File: src/rtl/dtm_dmi_ctrl_pkg.sv
// Shared DMI encodings and controller state for the DTM system-clock side.
package dtm_dmi_ctrl_pkg;

  localparam int DMI_ABITS    = 7;
  localparam int DBUS_M_WIDTH = DMI_ABITS + 34;
  localparam int DBUS_S_WIDTH = 34;

  localparam logic [1:0] DMI_OP_NOP   = 2'd0;
  localparam logic [1:0] DMI_OP_READ  = 2'd1;
  localparam logic [1:0] DMI_OP_WRITE = 2'd2;

  localparam logic [1:0] DMI_RESP_OK     = 2'd0;
  localparam logic [1:0] DMI_RESP_FAILED = 2'd2;
  localparam logic [1:0] DMI_RESP_BUSY   = 2'd3;

  typedef enum logic [1:0] {
    ST_IDLE  = 2'd0,
    ST_REQ   = 2'd1,
    ST_WAIT  = 2'd2,
    ST_DRAIN = 2'd3
  } dmi_state_e;

endpackage

File: src/rtl/dtm_dmi_ctrl.sv
// DMI access controller: turns JTAG dmi update/capture events into single
// outstanding requests to the debug module and tracks sticky dmistat.
module dtm_dmi_ctrl
  import dtm_dmi_ctrl_pkg::*;
#(
  parameter int ABITS        = DMI_ABITS,
  parameter int RESP_TIMEOUT = 255
) (
  input  logic               sys_clk,
  input  logic               sys_rst,
  input  logic               dmi_update,
  input  logic [ABITS+33:0]  dmi_update_bits,
  input  logic               dmi_capture,
  output logic [ABITS+33:0]  dmi_capture_bits,
  input  logic               dmireset,
  input  logic               dmihardreset,
  output logic [1:0]         dmistat,
  output logic               dtm_req_valid,
  input  logic               dtm_req_ready,
  output logic [ABITS+33:0]  dtm_req_bits,
  input  logic               dm_resp_valid,
  output logic               dm_resp_ready,
  input  logic [33:0]        dm_resp_bits
);

  localparam int         MW      = ABITS + 34;
  localparam logic [7:0] TO_LAST = 8'(RESP_TIMEOUT - 1);

  dmi_state_e  state;
  logic [7:0]  cnt;
  logic [31:0] rdata;
  logic [1:0]  new_err;
  logic [1:0]  upd_op;
  logic        upd_ok;

  assign upd_op = dmi_update_bits[1:0];
  assign upd_ok = dmi_update && !dmireset && (dmistat == DMI_RESP_OK) &&
                  (upd_op == DMI_OP_READ || upd_op == DMI_OP_WRITE);

  // Error raised this cycle; a DM response takes precedence over a timeout
  // in the same cycle, and both take precedence over a busy access.
  always_comb begin
    new_err = DMI_RESP_OK;
    if (state == ST_WAIT && dm_resp_valid && dm_resp_bits[1])
      new_err = dm_resp_bits[1:0];
    else if (state == ST_WAIT && !dm_resp_valid && cnt == TO_LAST)
      new_err = DMI_RESP_FAILED;
    else if (state != ST_IDLE && (dmi_update || dmi_capture))
      new_err = DMI_RESP_BUSY;
  end

  always_ff @(posedge sys_clk) begin
    if (sys_rst) begin
      state            <= ST_IDLE;
      cnt              <= '0;
      rdata            <= '0;
      dmistat          <= DMI_RESP_OK;
      dtm_req_valid    <= 1'b0;
      dm_resp_ready    <= 1'b0;
      dtm_req_bits     <= '0;
      dmi_capture_bits <= '0;
    end else if (dmihardreset) begin
      state         <= ST_IDLE;
      cnt           <= '0;
      dmistat       <= DMI_RESP_OK;
      dtm_req_valid <= 1'b0;
      dm_resp_ready <= 1'b0;
    end else begin
      if (dmireset)
        dmistat <= DMI_RESP_OK;
      else if (dmistat == DMI_RESP_OK)
        dmistat <= new_err;

      if (dmi_capture)
        dmi_capture_bits <= {dtm_req_bits[MW-1:34], rdata,
                             (state != ST_IDLE) ? DMI_RESP_BUSY : dmistat};

      case (state)
        ST_IDLE: begin
          if (upd_ok) begin
            dtm_req_bits  <= dmi_update_bits;
            dtm_req_valid <= 1'b1;
            state         <= ST_REQ;
          end
        end
        ST_REQ: begin
          if (dtm_req_ready) begin
            dtm_req_valid <= 1'b0;
            dm_resp_ready <= 1'b1;
            cnt           <= '0;
            state         <= ST_WAIT;
          end
        end
        ST_WAIT: begin
          if (dm_resp_valid) begin
            rdata         <= dm_resp_bits[33:2];
            dm_resp_ready <= 1'b0;
            state         <= ST_IDLE;
          end else begin
            cnt <= cnt + 8'd1;
            if (cnt == TO_LAST)
              state <= ST_DRAIN;
          end
        end
        ST_DRAIN: begin
          // The abandoned response is swallowed without touching rdata.
          if (dm_resp_valid) begin
            dm_resp_ready <= 1'b0;
            state         <= ST_IDLE;
          end
        end
        default: state <= ST_IDLE;
      endcase
    end
  end

endmodule

File: config.mk
export PLATFORM = asap7
export DESIGN_NAME = dtm_dmi_ctrl
export DESIGN_NICKNAME = d
export VERILOG_FILES = /design/src/rtl/dtm_dmi_ctrl_pkg.sv /design/src/rtl/dtm_dmi_ctrl.sv
export SDC_FILE = /design/constraint.sdc
export NUM_CORES = 1
export LEC_CHECK = 0
export ABC_CLOCK_PERIOD_IN_PS = 330
export BUFFER_PORTS_ARGS = -buffer_cell BUFx2_ASAP7_75t_R
export CAP_MARGIN = 30
export CORE_ASPECT_RATIO = 0.7
export CORE_MARGIN = 1
export CORE_UTILIZATION = 40
export CORNER = TC
export DETAILED_ROUTE_END_ITERATION = 10
export PLACE_DENSITY = 0.7
export SKIP_LAST_GASP = 1
export SLEW_MARGIN = 20
export SYNTH_ARGS = -nofsm -noshare
export SYNTH_HDL_FRONTEND = slang
export SYNTH_SLANG_ARGS = --single-unit
File: constraint.sdc
# times in ps, capacitances in fF
create_clock -name sys_clk -period 330 [get_ports sys_clk]
set_input_delay 0 -clock sys_clk [delete_from_list [all_inputs] [get_ports sys_clk]]
set_output_delay 0 -clock sys_clk [all_outputs]
set_load 1 [all_outputs]
==> metrics.md, run 1 <==
| Metric | Value |
|---|---|
| Clock latency on the worst-skew pair | 83 ps |
| PortBufs | 168 |
| Internal power | 0.8680 mW |
| Net count after synthesis | 654 |
| TritonCTS clock tree | done |
| Gr usage total | under 10% |
| Power per cell area | 9686 mW/mm^2 |
| Ports | 169 |
| Area leader, netlist | DFFHQNx1 |
| P_sw | roughly 0.25 mW |
| Final Hold Viols | 0 |
| Global-route wire length before repair | between 2 and 3 mm |
| Clock buffer depth | 2 |
| Max incr delay on CP | ~67 ps |
| Worst Clk Skew | roughly 4.8 ps |
| Final setup viols | 0 |
| Detailed Place HPWL | approximately 1.2 mm |
| Part of the power in combinational logic | 14.0% |
| Data arrival, critical path | 389 ps |
| Clock period minus final worst setup slack | ~320 ps |
| Sequential power share | 43.9% |
| WS Path Type | reg2reg |
| Placer Congestion | 0.5345 |
| Status | finished, final reports clean |
| Die X-Extent | roughly 18 microns |
| Setup crit start kind | register |
| Max frequency | between 3 and 4 GHz |
| Synth Flop Type | DFFHQNx1 |
| Max-Cap Viols | 0 |
| Leakage power | 116.1 nW |
| Placement Rows | 42 |
| Layout filler cell count | about 890 |
| Net Sw Frac | 22.38% |
| Slew Limit Fails | 0 |
| Root Buffer Master | BUFx4 |
| Initial Utilization | 40.67% |
| CTS H-tree lvls | 4 |
| Crit path required time | 399 ps |
| Placeable Area | 186.2 sq um |
| Share of cells above drive strength 1 | a little over three fifths |
| Relative slew slack | a little under half |
| Critical path capture point type | register |
| DR pass1 iterations | 4 |
| Vias in the first global route | 6054 |
| Antenna-violating nets left | 0 |
| Die area | 249.2 sq um |
| Top-count cell post-synth | DFFHQNx1 |
| Ys Warns | 1 |
| Top Family by Delay on Critical Path | simple AND/OR/NAND/NOR gates |
| Synth top area share | 49.30% |
| Clk pin slew, worst setup/hold paths | about 14 ps |
| Syn-to-layout area delta | 52.49% |
| Critical-path cell list | INVx2, OR5x1, OR3x2, BUFx10, NAND2x1, OA211x2, BUFx2 |
| Cell count after synthesis | 571 |
| WP buf/inv | 3 |
| Commonest cells in the synthesized netlist | DFFHQNx1, OA211x2, INVx1 |
| Die span in y | about 14 microns |
| RSZ-0062 raised after global routing | no |
| Setup_tns | 0 ps |
| Post-Synthesis Cell Area | 75.71 sq um |
| CP max FO | between 50 and 60 |
| Clock power frac | 42.2% |
| Post-CTS Setup Repair Bufs | 0 |
| DR WL/cell | between 1.5 and 2 microns |
| Tcrit/Tclk final | 96.75% |
| Gr ovfl total | 0 |
| Vias | 7016 |
| Detailed Route WL | 2.000 mm |
| Final Power | around 1.1 mW |
| CP max-delay cell | DFFHQNx1 |
| CTS sink cnt | 128 |
| TritonCTS buffer count | 17 |
| Post-synthesis cell type count | 26 |
| # diodes | 0 |
| Worst ir drop on vdd | 6.623 mV |
| Syn Area/Cell | 0.1326 sq um |
| Largest net degree at the start of global routing | slightly below 80 |
| Vias/cell | 6.171 |
| Post-layout nets | 1125 |
| Sequential fraction of the synthesis area | a little under 50% |
| Synth async-reset ratio | 0% |
| Worst hold path type | in2reg |
| Worst-margin pin slew | 171.7 ps |
| Register bit total from synthesis | 128 |
| Largest cells by area after synthesis | DFFHQNx1, OA211x2, NAND2x1, INVx1, AO21x1 |
| 1st-iter DRT viols | 157 |
| DRC | 0 |
layer usage:
| layer | GRT usage [%] | routed length, microns | up-vias |
|---|---|---|---|
| M3 | 16.07 | 987 | 434 |
| M1 | - | - | 2827 |
| M7 | 0 | 0 | - |
| M4 | 3.661 | 201 | 112 |
| M6 | 0 | 0 | 0 |
| M2 | 19.66 | 737 | 3641 |
| M5 | 2.788 | 73 | 2 |
layout by cell type (no fill, tap or decap):
cell / Yosys / final
BUFx2: 29 / 488
DFFHQNx1: 128 / 128
OA211x2: 117 / 117
INVx1: 111 / 110
NAND2x1: 83 / 83
AO21x1: 43 / 43
BUFx10: 0 / 18
AND3x1: 9 / 9
OR3x1: 7 / 7
OA21x2: 6 / 6
BUFx3: 4 / 6
NOR2x1: 4 / 4
AND2x2: 4 / 4
BUFx4f: 3 / 4
OR2x2: 3 / 3
INVx3: 0 / 3
INVx2: 1 / 2
OR5x1: 2 / 2
OR4x1: 2 / 2
AOI21x1: 2 / 2
OAI21x1: 2 / 2
XOR2x2: 2 / 2
BUFx6f: 1 / 2
XNOR2x1: 1 / 1
OR3x2: 1 / 1
AOI211x1: 1 / 1
OAI22x1: 1 / 1
BUFx4: 0 / 1
BUFx24: 0 / 1
through the flow:
| stage | instance area [sq um] | hold WS, ps | setup WS, ps | utilization, % | instances |
|---|---|---|---|---|---|
| 6_report | 115.5 | 5.996 | 10.73 | 62.02 | 1137 |
| 4_1_cts | 104.5 | -51.95 | 28.17 | 56.11 | 986 |
| 2_1_floorplan | 75.71 | -4.672 | 59.34 | - | 571 |
| 3_5_place_dp | 87.44 | 21.10 | 42.15 | 46.97 | 791 |
| 3_3_place_gp | 87.44 | 21.12 | 48.49 | 46.97 | 791 |
| 5_1_grt | 115.5 | 2.564 | 9.582 | 62.02 | 1137 |
final timing paths:
check	slack [ps]	start	depth (start not counted)	end
worst max-delay path	11	dmistat[1]$_SDFFE_PP0P_	7	dtm_req_bits[15]$_SDFFE_PP0P_
worst min-delay path	6	dm_resp_bits[9]	5	rdata[7]$_SDFFE_PP0P_
worst max register to register	11	dmistat[1]$_SDFFE_PP0P_	7	dtm_req_bits[15]$_SDFFE_PP0P_
worst min register to register	54	cnt[5]$_SDFFE_PP0P_	1	cnt[5]$_SDFFE_PP0P_
worst min-delay path, cell delays in order:
cell	delay (ps)
BUFx2	16
BUFx2	18
BUFx2	18
OA211x2	30
BUFx2	19
kinds of logic (layout without fill, tap and decap cells):
logic type | after synthesis | after routing | synth area share (%)
simple gates | 115 | 115 | 13.42
xor+xnor | 3 | 3 | 0.6547
buf+inv | 153 | 635 | 11.79
flops | 128 | 128 | 49.30
compound gates | 172 | 172 | 24.84
state kept, by name, indices dropped and copies added (netlist names):
| name | flops |
|---|---|
| dmi_capture_bits | 41 |
| dtm_req_bits | 41 |
| rdata | 32 |
| cnt | 8 |
| dmistat | 2 |
| state | 2 |
| dm_resp_ready | 1 |
| dtm_req_valid | 1 |
power groups by stage:
stage / Sequential (mW) / Clock, mW / Combinational (mW)
after floorplan: 0.503 / 0 / 0.0648
after detailed placement: 0.504 / 0 / 0.101
final: 0.490 / 0.472 / 0.156
after CTS: 0.490 / 0.474 / 0.127
after global routing: 0.490 / 0.491 / 0.164
after global placement: 0.504 / 0 / 0.0994
cell type report:
class | instances | area [sq um] | area share (%)
clock inverter | 3 | 0.2187 | 0.1894
tap | 84 | 2.449 | 2.121
timing repair buffer | 493 | 36.30 | 31.44
inverter | 112 | 4.928 | 4.268
multi-input combinational | 290 | 29.47 | 25.52
clock buffer | 27 | 4.768 | 4.129
sequential | 128 | 37.32 | 32.33
repair_timing:
| item | in CTS | in global routing |
|---|---|---|
| hold buffers | 165 | 151 |
| hold endpoints to repair | 83 | 83 |
| gates resized for setup | 0 | 0 |
No activity file was read; power rests on OpenSTA's default activity.
==> run 2, diff against run 1 <==
PLACE_DENSITY = not set   (was 0.7)
PLACE_DENSITY_LB_ADDON = 0.08   (was not set)
==> metrics.md, run 2 (synthesis results as in run 1) <==
| Metric | Value |
|---|---|
| Die X-Extent | 18.44 microns (unchanged) |
| Slew Limit Fails | 0 (unchanged) |
| CP max FO | 69 (was 51) |
| Vias in the first global route | 5946 (was 6054) |
| TritonCTS buffer count | 17 (unchanged) |
| Root Buffer Master | BUFx4 (unchanged) |
| Setup_tns | 0 ps (unchanged) |
| Hold path cells | 5 (unchanged) |
| DRC | 0 (unchanged) |
| Max incr delay on CP | 66 ps (was 67 ps) |
| Clock period minus final worst setup slack | 324.3 ps (was 319.3 ps) |
| Die area | 249.2 sq um (unchanged) |
| Biggest regs | dmi_capture_bits x41, dtm_req_bits x41, rdata x32 (unchanged) |
| Post-layout nets | 1118 (was 1125) |
| Final Hold Viols | 0 (unchanged) |
| Vias | 6815 (was 7016) |
| Gr ovfl total | 0 (unchanged) |
| PortBufs | 168 (unchanged) |
| Clock latency on the worst-skew pair | 82 ps (was 83 ps) |
| # diodes | 0 (unchanged) |
| Placer Congestion | 0.5284 (was 0.5345) |
| Max-Cap Viols | 0 (unchanged) |
| Crit path required time | 399 ps (about the same) |
| DR pass1 iterations | 3 (was 4) |
| Relative slew slack | 29.76% (was 46.35%) |
| Critical path capture point type | register (unchanged) |
| Antenna-violating nets left | 0 (unchanged) |
| Gr usage total | 8.249% (was 8.591%) |
| CTS H-tree lvls | 4 (unchanged) |
| Clk pin slew, worst setup/hold paths | 14 ps (about the same) |
| Die span in y | 13.51 microns (unchanged) |
| Worst-margin pin slew | 224.8 ps (was 171.7 ps) |
| Post-CTS Setup Repair Bufs | 0 (unchanged) |
| Final setup viols | 0 (unchanged) |
| Depth of the worst register-to-register path | 7 (unchanged) |
| CTS sink cnt | 128 (unchanged) |
| WS Path Type | reg2reg (unchanged) |
| TritonCTS clock tree | done (unchanged) |
| 1st-iter DRT viols | 187 (was 157) |
| Most frequent cells in the layout | BUFx2, DFFHQNx1, OA211x2 (unchanged) |
| WHS | 3.465 ps (was 5.996 ps) |
| Global-route wire length before repair | 2.673 mm (was 2.797 mm) |
| Commonest non-fill, non-tap cell in the layout | BUFx2 (unchanged) |
| Ports | 169 (unchanged) |
| Worst ir drop on vdd | 6.725 mV (was 6.623 mV) |
| Data arrival, critical path | 394 ps (was 389 ps) |
| Vias/cell | 6.026 (was 6.171) |
| Detailed Route WL | 1.851 mm (was 2.000 mm) |
| Detailed Place HPWL | 1.096 mm (was 1.173 mm) |
| Max frequency | 3.083 GHz (was 3.132 GHz) |
| DR WL/cell | 1.637 microns (was 1.759 microns) |
| Status | finished, final reports clean (unchanged) |
| Critical-path cell list | INVx2, OR5x1, OR3x2, BUFx10, NAND2x1, OA211x2, BUFx2 (unchanged) |
| Leakage power | 114.8 nW (was 116.1 nW) |
| Placeable Area | 186.2 sq um (unchanged) |
| Tcrit/Tclk final | 98.29% (was 96.75%) |
| Largest net degree at the start of global routing | 111 (was 78) |
| Worst Clk Skew | 4.826 ps (was 4.847 ps) |
| Share of cells above drive strength 1 | 62.37% (was 62.49%) |
| Syn-to-layout area delta | 51.55% (was 52.49%) |
| Clock buffer depth | 2 (unchanged) |
| Power per cell area | 9518 mW/mm^2 (was 9686 mW/mm^2) |
| Placement Rows | 42 (unchanged) |
| Worst hold path type | in2reg (unchanged) |
| CP max-delay cell | DFFHQNx1 (unchanged) |
| Initial Utilization | 40.67% (unchanged) |
| Setup crit start kind | register (unchanged) |
run 2: final timing paths:
| path | startpoint | endpoint | slack, ps |
|---|---|---|---|
| setup / recovery | dmistat[1]$_SDFFE_PP0P_ | dtm_req_bits[23]$_SDFFE_PP0P_ | 6 |
| hold / removal | dmi_update | dmistat[1]$_SDFFE_PP0P_ | 3 |
| setup reg to reg | dmistat[1]$_SDFFE_PP0P_ | dtm_req_bits[23]$_SDFFE_PP0P_ | 6 |
| hold reg to reg | cnt[5]$_SDFFE_PP0P_ | cnt[5]$_SDFFE_PP0P_ | 53 |
run 2: per-stage QoR:
step | worst slack (ps) | instance area (sq um) | power, mW | instances | util (%)
floorplan | 59.34 | 75.71 | 0.5677 | 571 | -
global placement | 46.91 | 87.35 | 0.6039 | 790 | 46.92
detailed placement | 42.64 | 87.35 | 0.6044 | 790 | 46.92
CTS | 27.51 | 104.1 | 1.071 | 986 | 55.93
global route | -0.6311 | 114.7 | 1.122 | 1131 | 61.64
finish | 5.652 | 114.7 | 1.092 | 1131 | 61.64
run 2: report_power, final:
part	leakage [nW]	total (mW)	internal, mW	switching [mW]
clock network	6.63	0.448	0.269	0.178
registers	28.3	0.490	0.483	0.00731
logic	79.9	0.154	0.0937	0.0605
total	115	1.09	0.846	0.246
run 2: routing by layer:
| layer | GRT usage (%) | routed length, microns |
|---|---|---|
| M7 | 0 | 0 |
| M6 | 0 | 0 |
| M5 | 2.738 | 86 |
| M4 | 3.801 | 161 |
| M3 | 15.70 | 883 |
| M2 | 18.25 | 719 |
run 2: area by class of cell:
| cell class | instances | area, sq um |
|---|---|---|
| Clock inverter | 4 | 0.2916 |
| Tap cell | 84 | 2.449 |
| Timing Repair Buffer | 486 | 35.78 |
| Sequential cell | 128 | 37.32 |
| Clock buffer | 27 | 4.447 |
| Fill cell | 979 | 71.41 |
| Inverter | 112 | 4.928 |
| Multi-Input combinational cell | 290 | 29.52 |
run 2: repair_timing:
action	4_1_cts	5_1_grt
setup endpoints to repair	0	8
endpoints found under the hold margin	83	82
resized for setup	0	1
hold buffers	165	145
run 2: worst max-delay path: cells and delay by family (launching register included):
kind | cells | cell delay, ps
AO/OA/AOI/OAI | 1 | 31
buffers and inverters | 3 | 70
flip-flops | 1 | 66
AND/OR/NAND/NOR | 3 | 113
==> run 3, diff against run 2 <==
ABC_CLOCK_PERIOD_IN_PS = 350   (was 330)
clock period = 350 ps   (was 330 ps; I/O delays follow)
==> metrics.md, run 3 (synthesis results as in run 1) <==
| Metric | Value |
|---|---|
| Status | finished, final reports clean (unchanged) |
| Relative slew slack | 50.19% (was 29.76%) |
| Power per cell area | 10090 mW/mm^2 (was 9518 mW/mm^2) |
| Ports | 169 (unchanged) |
| Commonest non-fill, non-tap cell in the layout | BUFx2 (unchanged) |
| Die area | 249.2 sq um (unchanged) |
| Worst ir drop on vdd | 7.051 mV (was 6.725 mV) |
| PortBufs | 168 (unchanged) |
| Critical path capture point type | register (unchanged) |
| CP max-delay cell | DFFHQNx1 (unchanged) |
| Antenna-violating nets left | 0 (unchanged) |
| Share of cells above drive strength 1 | 62.45% (was 62.37%) |
| Gr ovfl total | 0 (unchanged) |
| Clk pin slew, worst setup/hold paths | 15 ps (was 14 ps) |
| Worst-margin pin slew | 159.4 ps (was 224.8 ps) |
| # diodes | 0 (unchanged) |
| Placement Rows | 42 (unchanged) |
| Most frequent cells in the layout | BUFx2, DFFHQNx1, OA211x2 (unchanged) |
| WS Path Type | reg2reg (unchanged) |
| Detailed Place HPWL | 1.123 mm (was 1.096 mm) |
| Root Buffer Master | BUFx4 (unchanged) |
| CTS sink cnt | 128 (unchanged) |
| Setup crit start kind | register (unchanged) |
| Vias in the first global route | 6154 (was 5946) |
| Leakage power | 118.5 nW (was 114.8 nW) |
| Slew Limit Fails | 0 (unchanged) |
| Clock period minus final worst setup slack | 338.2 ps (was 324.3 ps) |
| Top Family by Delay on Critical Path | simple AND/OR/NAND/NOR gates (unchanged) |
| Placeable Area | 186.2 sq um (unchanged) |
| TritonCTS buffer count | 17 (unchanged) |
| Worst Clk Skew | 5.288 ps (was 4.826 ps) |
| Syn-to-layout area delta | 54.52% (was 51.55%) |
| Vias | 6832 (was 6815) |
| RSZ-0062 raised after global routing | no |
| CP max FO | 83 (was 69) |
| DR WL/cell | 1.635 microns (was 1.637 microns) |
| Post-layout nets | 1123 (was 1118) |
| Data arrival, critical path | 408 ps (was 394 ps) |
| Largest net degree at the start of global routing | 84 (was 111) |
| Gr usage total | 8.499% (was 8.249%) |
| Vias/cell | 6.014 (was 6.026) |
| Die span in y | 13.51 microns (unchanged) |
| Post-CTS Setup Repair Bufs | 0 (unchanged) |
| Clock latency on the worst-skew pair | 83 ps (was 82 ps) |
| DP Area | 87.26 sq um (was 87.35 sq um) |
| TritonCTS clock tree | done (unchanged) |
| Global-route wire length before repair | 2.756 mm (was 2.673 mm) |
| DP Worst Slack | 58.29 ps (was 42.64 ps) |
| Final Hold Viols | 0 (unchanged) |
| Tcrit/Tclk final | 96.63% (was 98.29%) |
| Worst hold path type | in2reg (unchanged) |
| Die X-Extent | 18.44 microns (unchanged) |
| Max frequency | 2.957 GHz (was 3.083 GHz) |
| Setup_tns | 0 ps (unchanged) |
| Final setup viols | 0 (unchanged) |
| Design Area, Final | 117.0 sq um (was 114.7 sq um) |
| WP buf/inv | 3 (unchanged) |
| DRC | 0 (unchanged) |
| 1st-iter DRT viols | 127 (was 187) |
| Placer Congestion | 0.5237 (was 0.5284) |
| Biggest regs | dmi_capture_bits x41, dtm_req_bits x41, rdata x32 (unchanged) |
| DR pass1 iterations | 4 (was 3) |
| CTS H-tree lvls | 4 (unchanged) |
| Final worst slack | 11.79 ps (was 5.652 ps) |
| Initial Utilization | 40.67% (unchanged) |
| Post-CTS sizing | 0 (unchanged) |
| Critical-path cell list | INVx2, OR5x1, OR3x2, BUFx10, NAND2x1, OA211x2, BUFx2 (unchanged) |
| Detailed Route WL | 1.857 mm (was 1.851 mm) |
| Crit path required time | 420 ps (was 399 ps) |
| Max incr delay on CP | 66 ps (about the same) |
| Layout filler cell count | 939 (was 979) |
| Clock buffer depth | 2 (unchanged) |
| Inst Count DP | 789 (was 790) |
| WHS | 5.579 ps (was 3.465 ps) |
| Max-Cap Viols | 0 (unchanged) |
| Non-filler instance count after layout | 1136 (was 1131) |
[run 3: cell types whose count changed in the layout (fill, tap and decap cells not counted), sizes merged]
cell | before | now
INV | 116 | 114
BUF | 513 | 520
[run 3: cell type report]
| class | instances | area (sq um) | area share [%] |
|---|---|---|---|
| flip-flops and latches | 128 | 37.32 | 31.90 |
| well taps | 84 | 2.449 | 2.094 |
| clock buffers | 29 | 6.546 | 5.596 |
| repair buffers | 491 | 36.13 | 30.88 |
| multi-input cells | 290 | 29.47 | 25.19 |
| inverters | 112 | 4.928 | 4.212 |
| clock inverters | 2 | 0.1458 | 0.1246 |
[run 3: per-layer routing]
metal  vias up  wire, microns  global-route usage (%)  share of wire [%]
M6           0              0                       0                  0
M4         115            179                   3.864                9.6
M7           -              0                       0                  0
M5           2             94                   3.352                5.1
M2        3506            721                   18.92                 39
M3         385            862                   15.74                 46
M1        2824              -                       -                  -
[run 3: through the flow]
step | util (%) | power [mW]
after global placement | 46.88 | 0.5693
final | 62.84 | 1.181
after global routing | 62.84 | 1.209
after detailed placement | 46.88 | 0.5700
after CTS | 56.93 | 1.161
after floorplan | - | 0.5353
[run 3: tightest hold or removal path, stage by stage]
cell	delay [ps]
BUFx2	13
BUFx2	22
OR3x1	29
NOR2x1	13
OA21x2	24
[run 3: where the power goes]
| part | internal [mW] | switching [mW] | leakage (nW) |
|---|---|---|---|
| sequential | 0.455 | 0.00680 | 28.3 |
| clock | 0.395 | 0.178 | 10.1 |
| combinational | 0.0889 | 0.0573 | 80.1 |
| total | 0.939 | 0.242 | 119 |
[run 3: path summary, 6_finish.rpt]
kind	from	end	slack [ps]	cells past startpoint
max reg2reg	dmistat[1]$_SDFFE_PP0P_	dtm_req_bits[16]$_SDFFE_PP0P_	12	7
min reg2reg	cnt[5]$_SDFFE_PP0P_	cnt[5]$_SDFFE_PP0P_	54	1
min	dm_resp_valid	cnt[0]$_SDFFE_PP0P_	6	5
max	dmistat[1]$_SDFFE_PP0P_	dtm_req_bits[16]$_SDFFE_PP0P_	12	7
[run 3: what timing repair did]
item,CTS,global route
hold buffers,165,151
hold endpoints to repair,85,83
setup endpoints to repair,0,0
